File: config.mk
export PLATFORM = asap7
export DESIGN_NAME = posit_decode_pipe
export DESIGN_NICKNAME = d
export VERILOG_FILES = /design/src/rtl/posit_decode_pipe.sv
export SDC_FILE = /design/constraint.sdc
export NUM_CORES = 1
export LEC_CHECK = 0
export ABC_CLOCK_PERIOD_IN_PS = 320
export BUFFER_PORTS_ARGS = -buffer_cell BUFx4_ASAP7_75t_R
export CAP_MARGIN = 20
export CORE_MARGIN = 1
export CORE_UTILIZATION = 47
export CORNER = BC
export CTS_CLUSTER_DIAMETER = 20
export DETAILED_ROUTE_END_ITERATION = 7
export PLACE_DENSITY = 0.71
export SLEW_MARGIN = 25
export SYNTH_ARGS = -nofsm -noshare
export SYNTH_HDL_FRONTEND = slang
export SYNTH_SLANG_ARGS = --single-unit
File: constraint.sdc
# times in ps, capacitances in fF
create_clock -name clk -period 320 [get_ports clk]
set_input_delay 64 -clock clk [delete_from_list [all_inputs] [get_ports clk]]
set_output_delay 64 -clock clk [all_outputs]
set_load 0.5 [all_outputs]
File: src/rtl/posit_decode_pipe.sv
// Two-stage posit field extractor: sign/two's-complement/special detect, then regime run, exponent and fraction split.
// Latency 2 cycles; each stage holds until the next one is empty or draining, so back-pressure stalls without loss.
module posit_decode_pipe #(
  parameter int N  = 16,
  parameter int ES = 1,
  localparam int RW = $clog2(N) + 1,
  localparam int SW = RW + ES,
  localparam int FW = N - ES - 3
) (
  input  logic                 clk,
  input  logic                 rst,
  input  logic                 in_valid,
  output logic                 in_ready,
  input  logic [N-1:0]         in_posit,
  output logic                 out_valid,
  input  logic                 out_ready,
  output logic                 out_sign,
  output logic                 out_zero,
  output logic                 out_nar,
  output logic signed [RW-1:0] out_regime,
  output logic [ES-1:0]        out_exp,
  output logic signed [SW-1:0] out_scale,
  output logic [FW-1:0]        out_frac
);

  logic         s1_valid, s1_sign, s1_zero, s1_nar;
  logic [N-2:0] s1_body;
  logic         s2_valid;
  logic         s2_adv;
  logic [N-1:0] in_neg;

  assign s2_adv    = ~s2_valid | out_ready;
  assign in_ready  = ~rst & (~s1_valid | s2_adv);
  assign out_valid = s2_valid;
  assign in_neg    = ~in_posit + N'(1);

  logic                 r0, special;
  logic [N-2:0]         inv, rest;
  logic [RW-1:0]        run;
  logic signed [RW-1:0] k;
  logic [ES-1:0]        exp_f;
  logic [FW-1:0]        frac_f;

  // Run length = leading zeros of the body after folding a leading-ones run to zeros.
  always_comb begin
    r0      = s1_body[N-2];
    inv     = r0 ? ~s1_body : s1_body;
    special = s1_zero | s1_nar;
    run     = RW'(N - 1);
    for (int i = 0; i < N - 1; i++) begin
      if (inv[i]) run = RW'(N - 2 - i);
    end
    k      = r0 ? run - RW'(1) : -run;
    rest   = s1_body << (run + RW'(1));
    exp_f  = rest[N-2 -: ES];
    frac_f = rest[N-2-ES -: FW];
  end

  always_ff @(posedge clk) begin
    if (rst) begin
      s1_valid   <= 1'b0;
      s1_sign    <= 1'b0;
      s1_zero    <= 1'b0;
      s1_nar     <= 1'b0;
      s1_body    <= '0;
      s2_valid   <= 1'b0;
      out_sign   <= 1'b0;
      out_zero   <= 1'b0;
      out_nar    <= 1'b0;
      out_regime <= '0;
      out_exp    <= '0;
      out_scale  <= '0;
      out_frac   <= '0;
    end else begin
      if (in_ready) begin
        s1_valid <= in_valid;
        if (in_valid) begin
          s1_sign <= in_posit[N-1];
          s1_body <= in_posit[N-1] ? in_neg[N-2:0] : in_posit[N-2:0];
          s1_zero <= (in_posit == '0);
          s1_nar  <= in_posit[N-1] & (in_posit[N-2:0] == '0);
        end
      end
      if (s2_adv) begin
        s2_valid <= s1_valid;
        if (s1_valid) begin
          out_sign   <= s1_sign;
          out_zero   <= s1_zero;
          out_nar    <= s1_nar;
          out_regime <= special ? '0 : k;
          out_exp    <= special ? '0 : exp_f;
          // k <<< ES leaves the low ES bits clear, so the exponent drops straight in.
          out_scale  <= special ? '0 : {k, exp_f};
          out_frac   <= special ? '0 : frac_f;
        end
      end
    end
  end

endmodule

==> results of run 1 <==
tightest hold or removal path, cell delays in order:
cell     delay [ps]
BUFx4            17
INVx1             7
AOI21x1           7
worst max path at each step:
stage,start,to,cells past startpoint
2_1_floorplan,s1_body[14],out_frac[1],14
3_3_place_gp,in_posit[3],s1_zero,11
3_5_place_dp,in_posit[3],s1_zero,11
4_1_cts,s1_body[14],out_frac[10],11
5_1_grt,s1_body[14],out_frac[10],11
6_report,s1_body[14],out_frac[10],11
cell usage after synthesis (all sizes together), types with 3 or more instances:
cell type   n
XNOR2      27
OR2         7
OR4         5
OA211      21
OAI21      23
XOR2        6
AO32       11
BUF        35
DFFHQN     41
AND3       10
OA21       20
OR5         5
AO211       3
OAI22       7
NAND2      26
NOR2       16
INV        45
NAND3       4
AO21       28
AND2       30
AND4        7
AOI21       8
OR3        30
logic make-up after synthesis:
family,Yosys count
simple gates,143
compound gates,129
flops,41
buf+inv,80
xor+xnor,33
registers in the layout, summed over array words and instances (netlist names):
| signal | count |
|---|---|
| out_frac | 12 |
| out_valid | 1 |
| s1_nar | 1 |
| out_zero | 1 |
| s1_valid | 1 |
| s1_zero | 1 |
| out_nar | 1 |
| out_sign | 1 |
| out_scale | 1 |
| s1_sign | 1 |
| out_regime | 5 |
| s1_body | 15 |
power by group through the flow:
stage / sequential [mW] / clock, mW / combinational [mW]
floorplan: 0.246 / 0 / 0.525
global placement: 0.252 / 0 / 0.625
detailed placement: 0.252 / 0 / 0.629
CTS: 0.244 / 0.114 / 0.630
global route: 0.246 / 0.119 / 0.656
finish: 0.244 / 0.112 / 0.630
metal layers:
metal,vias to the layer above,track usage [%]
M7,-,0
M6,0,0
M5,0,1.96
M4,29,2.37
M3,179,18.3
M2,2086,17.0
M1,1593,-
final cells by class:
cell class	instances	area [sq um]
Clock buffer	7	0.598
Clock inverter	1	0.117
Fill cell	578	47.5
Inverter	45	2.00
Multi-Input combinational cell	305	33.7
Sequential cell	41	12.0
Tap cell	76	2.22
Timing Repair Buffer	83	8.25
through the flow:
| stage | hold slack [ps] | instance area, sq um | TNS, ps |
|---|---|---|---|
| after floorplan | 41.8 | 50.9 | 0 |
| after global placement | 43.2 | 58.0 | 0 |
| after detailed placement | 44.8 | 58.0 | 0 |
| after CTS | 38.8 | 58.7 | 0 |
| after global routing | 38.1 | 58.8 | -0.204 |
| final | 39.5 | 58.8 | 0 |
==> run_results.csv, run 1 <==
group,metric,value,unit
route,wl_m2,357,um
global_routing,track_usage,8.21,%
synthesis,ys_ff_latch,41,
synthesis,ys_types,37,
global_routing,grt_pass1_vias,3783,
global_routing,grt_max_degree,24,
layout,syn_to_final_growth,15.6,%
global_routing,grt_pass1_wl,1680,um
sta,finalSetupViolCount,0,
place,hpwl,821,um
floorplanning,ios,49,
clock_tree,cts_hold_buf,0,
clock_tree,ctsRootBufferMaster,"BUFx2",
flow_run,maxCapViolCount,0,
sta,min_period_over_period,97.8,%
worst_setup_path,crit_path_start_kind,"flip-flop",
power,clockPowerShare,11.4,%
worst_setup_path,cpLargestDelayFamily,"compound AO/OA/AOI/OAI gates",
worst_setup_path,r2r_cells,11,
power,power.density,16800,mW/mm^2
power,netSwitchingPower,0.379,mW
route,ant_nets,0,
route,dr.pass1.iters,4,
layout,mostFrequentLayoutCells,"BUFx4 (48), INVx1 (43), DFFHQNx1 (41)",
power,p_seq_share,24.8,%
floorplanning,rows,38,
route,m4_wirelength,82,um
synthesis,syn_area_per_cell,0.119,sq um
worst_setup_path,slowest_stage,"DFFHQNx1",
place,dp.cells,549,
worst_setup_path,cp.required,353,ps
clock_tree,clock_path_buffers,2,
synthesis,yosys-top-cells-area,"DFFHQNx1 (24%), XNOR2x2 (8.5%), OAI21x1 (5.3%)",
place,routabilityCongestion,0.570,
floorplanning,placeableCoreArea,106,sq um
sta,fmax,3.19,GHz
synthesis,synth-xor-area-share,10.4,%
synthesis,syn_area,50.9,sq um
synthesis,synthCells,426,
worst_setup_path,r2r-end,"out_frac[10]",
sta,hold_violations,0,
min_path,min_from,"in_valid",
place,port_buffers,48,
power,power_frac_comb,63.9,%
power,p_leak,39.5,nW
route,drt_wl_total,995,um
worst_setup_path,max_stage_delay,46,ps
floorplanning,die-area,154,sq um
min_path,hold-path-endpoint,"s1_valid",
sta,grt_setup_unrepaired,"true",
run_status,status,"complete, no violations",
floorplanning,die_x,12.4,um
power,p_int,0.606,mW
clock_tree,postCtsResizedCells,0,
sta,min_period,313,ps
worst_setup_path,worst-path-buf-inv,1,
route,via_per_inst,6.97,
route,m3_length,526,um
min_path,hp-class,"primary input to flip-flop",
route,wl_per_cell,1.78,um
worst_setup_path,crit_path_cell_trace,"BUFx6f, XOR2x2, OR2x2, AO21x1, AND3x1, OR5x1, AND3x2, OA33x2, OA21x2, OAI22x1, AO32x1",
layout,n_antenna_cell,0,
synthesis,yosys.area.top_type,"DFFHQNx1",
clock_tree,post-cts-setup-buffers,0,
clock_tree,clock_sinks,41,
route,top_layer,"M5",
synthesis,synth-async-reset-ratio,0,%
synthesis,synthesis.nets,446,
worst_setup_path,r2r_start,"s1_body[14]",
power,power,0.986,mW
synthesis,yosys.area_share.adder,0,%
place,post-place-ws,8.18,ps
worst_setup_path,crit_fanout,14,
route,drc,0,
clock_tree,htreeDepth,2,
sta,tightest_slew,94.7,ps
clock_tree,clk_latency,41,ps
worst_setup_path,ff2ff_setup_slack,7,ps
global_routing,gr-total-overflow,0,
layout,finish.utilization,55.3,%
clock_tree,cts_buffers,5,
synthesis,ys.flop_type,"DFFHQNx1",
floorplanning,die_h,12.4,um
synthesis,synth-simple-area-share,26.3,%
sta,fin_ws,6.90,ps
route,vias,3887,
synthesis,synth_comb_area_leader,"compound AO/OA/AOI/OAI gates",
sta,fin_worst_skew,3.80,ps
floorplanning,start_util,47.8,%
clock_tree,cts.clk_slew.worst_paths,31,ps
sta,slew_headroom,70.4,%
clock_tree,cts_tree,"built",
layout,final_common_cell,"BUFx4",
power,p_sw_share,38.5,%
layout,fin_nets,501,
synthesis,synth-compound-area-share,29.5,%
sta,slew_violations,0,
min_path,whs_path_depth,3,
synthesis,synth-seq-area-share,23.5,%
synthesis,synth_top_area_share,23.5,%
route,drt-initial-drc-count,93,
power,peakVddDrop,5980,uV
worst_setup_path,crit_type,"flip-flop to flip-flop",
synthesis,ys_warn_count,1,
layout,fin_cells,558,
worst_setup_path,critical_path_arrival,346,ps
layout,drive_above_1_share,44.8,%
worst_setup_path,crit_path_end_kind,"flip-flop",
No activity file was read; power rests on OpenSTA's default activity.
==> run 2, diff against run 1 <==
--- a/config.mk
+++ b/config.mk
@@ -7,13 +7,14 @@
 export LEC_CHECK = 0
 export ABC_CLOCK_PERIOD_IN_PS = 320
 export BUFFER_PORTS_ARGS = -buffer_cell BUFx4_ASAP7_75t_R
-export CAP_MARGIN = 20
+export CAP_MARGIN = 15
+export CORE_ASPECT_RATIO = 0.7
 export CORE_MARGIN = 1
-export CORE_UTILIZATION = 47
+export CORE_UTILIZATION = 55
 export CORNER = BC
 export CTS_CLUSTER_DIAMETER = 20
 export DETAILED_ROUTE_END_ITERATION = 7
-export PLACE_DENSITY = 0.71
+export PLACE_DENSITY = 0.81
 export SLEW_MARGIN = 25
 export SYNTH_ARGS = -nofsm -noshare
 export SYNTH_HDL_FRONTEND = slang
==> run 2 against run 1 <==
Effect of this change: clock skew shrank 1.0 ps; final cell count shrank 4.7%; die area shrank 12%; maximum frequency shrank 0.83%; clock power grew 13%; count of clock-buffer cells in the layout shrank 1; sequential power is essentially flat; utilization grew 9.0 points.
==> run_results.csv, run 2 (synthesis gave the netlist of run 1 again) <==
group,metric,value,unit
sta,slew_violations,0,
clock_tree,postCtsResizedCells,0,
worst_setup_path,cp.required,356,ps
sta,tightest_slew,96.6,ps
worst_setup_path,max_stage_delay,41,ps
power,p_sw_share,38.3,%
power,netSwitchingPower,0.378,mW
worst_setup_path,cpMostUsedCell,"AO21x1",
floorplanning,die_h,10.0,um
route,ant_nets,0,
route,drt-initial-drc-count,95,
clock_tree,cts_tree,"built",
route,dr.pass1.iters,4,
sta,finalSetupViolCount,0,
sta,min_period,316,ps
layout,mostFrequentLayoutCells,"BUFx4 (53), INVx1 (43), DFFHQNx1 (41)",
sta,grt_setup_unrepaired,"false",
global_routing,gr-total-overflow,0,
sta,slew_headroom,69.8,%
power,peakVddDrop,4510,uV
power,p_int,0.610,mW
clock_tree,post-cts-setup-buffers,0,
layout,largest_reg_flops,15,
worst_setup_path,crit_type,"flip-flop to flip-flop",
route,vias,4048,
sta,fin_worst_skew,2.79,ps
route,drt_wl_total,1060,um
clock_tree,cts_hold_buf,0,
worst_setup_path,crit_path_start_kind,"flip-flop",
route,via_per_inst,7.61,
layout,syn_to_final_growth,13.4,%
layout,finish.utilization,64.3,%
power,power.density,17100,mW/mm^2
clock_tree,clk_latency,43,ps
global_routing,track_usage,9.76,%
flow_run,maxCapViolCount,0,
clock_tree,cts_buffers,5,
run_status,status,"complete, no violations",
power,power_frac_comb,62.2,%
layout,fin_nets,494,
worst_setup_path,slowest_stage,"DFFHQNx1",
floorplanning,rows,29,
place,port_buffers,48,
floorplanning,die_x,13.5,um
clock_tree,htreeDepth,2,
global_routing,grt_max_degree,24,
worst_setup_path,crit_path_cell_trace,"BUFx6f, XNOR2x2, AND3x1, OR3x1, AO31x2, AO21x1, BUFx3, AO21x1, OA33x2, AO21x1, OAI22x1, AND2x2",
min_path,hp-class,"primary input to flip-flop",
power,p_leak,38.9,nW
layout,n_antenna_cell,0,
clock_tree,cts.clk_slew.worst_paths,19,ps
floorplanning,placeableCoreArea,89.6,sq um
layout,largest-register,"s1_body",
worst_setup_path,critical_path_arrival,352,ps
worst_setup_path,crit_path_end_kind,"flip-flop",
sta,finalSetupTns,0,ps
place,hpwl,852,um
layout,top_regs,"s1_body (15), out_frac (12), out_regime (5)",
sta,hold_violations,0,
clock_tree,ctsRootBufferMaster,"BUFx4",
place,routabilityCongestion,0.570,
global_routing,grt_pass1_vias,3721,
layout,final_common_cell,"BUFx4",
route,wl_per_cell,2.00,um
floorplanning,start_util,56.8,%
clock_tree,clock_sinks,41,
power,clockPowerShare,12.9,%
clock_tree,clock_path_buffers,2,
sta,min_period_over_period,98.7,%
layout,drive_above_1_share,43.9,%
route,drc,0,
worst_setup_path,crit_fanout,18,
floorplanning,die-area,136,sq um
floorplanning,ios,49,
power,p_seq_share,24.9,%
sta,fmax,3.17,GHz
layout,fillCellCount,478,
global_routing,grt_pass1_wl,1720,um
[run 2: cell types whose count changed in the layout (fill, tap and decap cells not counted)]
cell    delta
BUFx2      -5
INVx6      -1
BUFx4      +5
INVx3      +1
BUFx6f     -2
BUFx3      -5
BUFx12     +1
BUFx4f     -2
[run 2: worst paths after layout]
path	slack (ps)	endpoint	start	cells after the start
min reg2reg	43	out_frac[7]	out_frac[7]	2
max reg2reg	4	out_frac[4]	s1_body[14]	12
min	39	s1_valid	in_valid	3
max	4	out_frac[4]	s1_body[14]	12
[run 2: critical path, delay by kind of cell, from the launching register on]
| kind | cells | cell delay, ps |
|---|---|---|
| AO/OA/AOI/OAI | 6 | 124 |
| AND/OR/NAND/NOR | 3 | 61 |
| buffers and inverters | 2 | 43 |
| flip-flops | 1 | 41 |
| XOR/XNOR | 1 | 30 |
[run 2: through the flow]
stage / area [sq um] / hold slack (ps) / total power [mW] / std cells / worst slack [ps]
floorplan: 50.9 / 41.8 / 0.771 / 426 / 24.8
global placement: 56.9 / 42.9 / 0.855 / 525 / 6.68
detailed placement: 56.9 / 43.2 / 0.863 / 525 / 5.10
CTS: 57.7 / 39.5 / 0.984 / 532 / 8.40
global route: 57.7 / 39.0 / 1.02 / 532 / 0.0684
finish: 57.7 / 39.1 / 0.988 / 532 / 4.29
[run 2: per-layer routing]
layer  GRT usage [%]  routed length, um  vias up
M1                 -                  -     1578
M4              3.09                127       38
M2              24.1                424     2139
M7                 0                  0        -
M6                 0                  0        0
M3              18.2                485      293
M5              2.00                 25        0
[run 2: power groups by stage]
stage                     Clock [mW]  Sequential (mW)  Combinational (mW)
after floorplan                    0            0.246               0.525
after global placement             0            0.253               0.602
after detailed placement           0            0.254               0.610
after CTS                      0.127            0.247               0.611
after global routing           0.133            0.248               0.636
final                          0.127            0.246               0.615
[run 2: final cells by class]
class,count,area (sq um),area share [%]
sequential,41,12.0,20.7
inverter,45,2.00,3.46
multi-input combinational,305,33.7,58.4
tap,58,1.69,2.93
clock inverter,1,0.0729,0.126
clock buffer,6,0.744,1.29
timing repair buffer,76,7.52,13.0
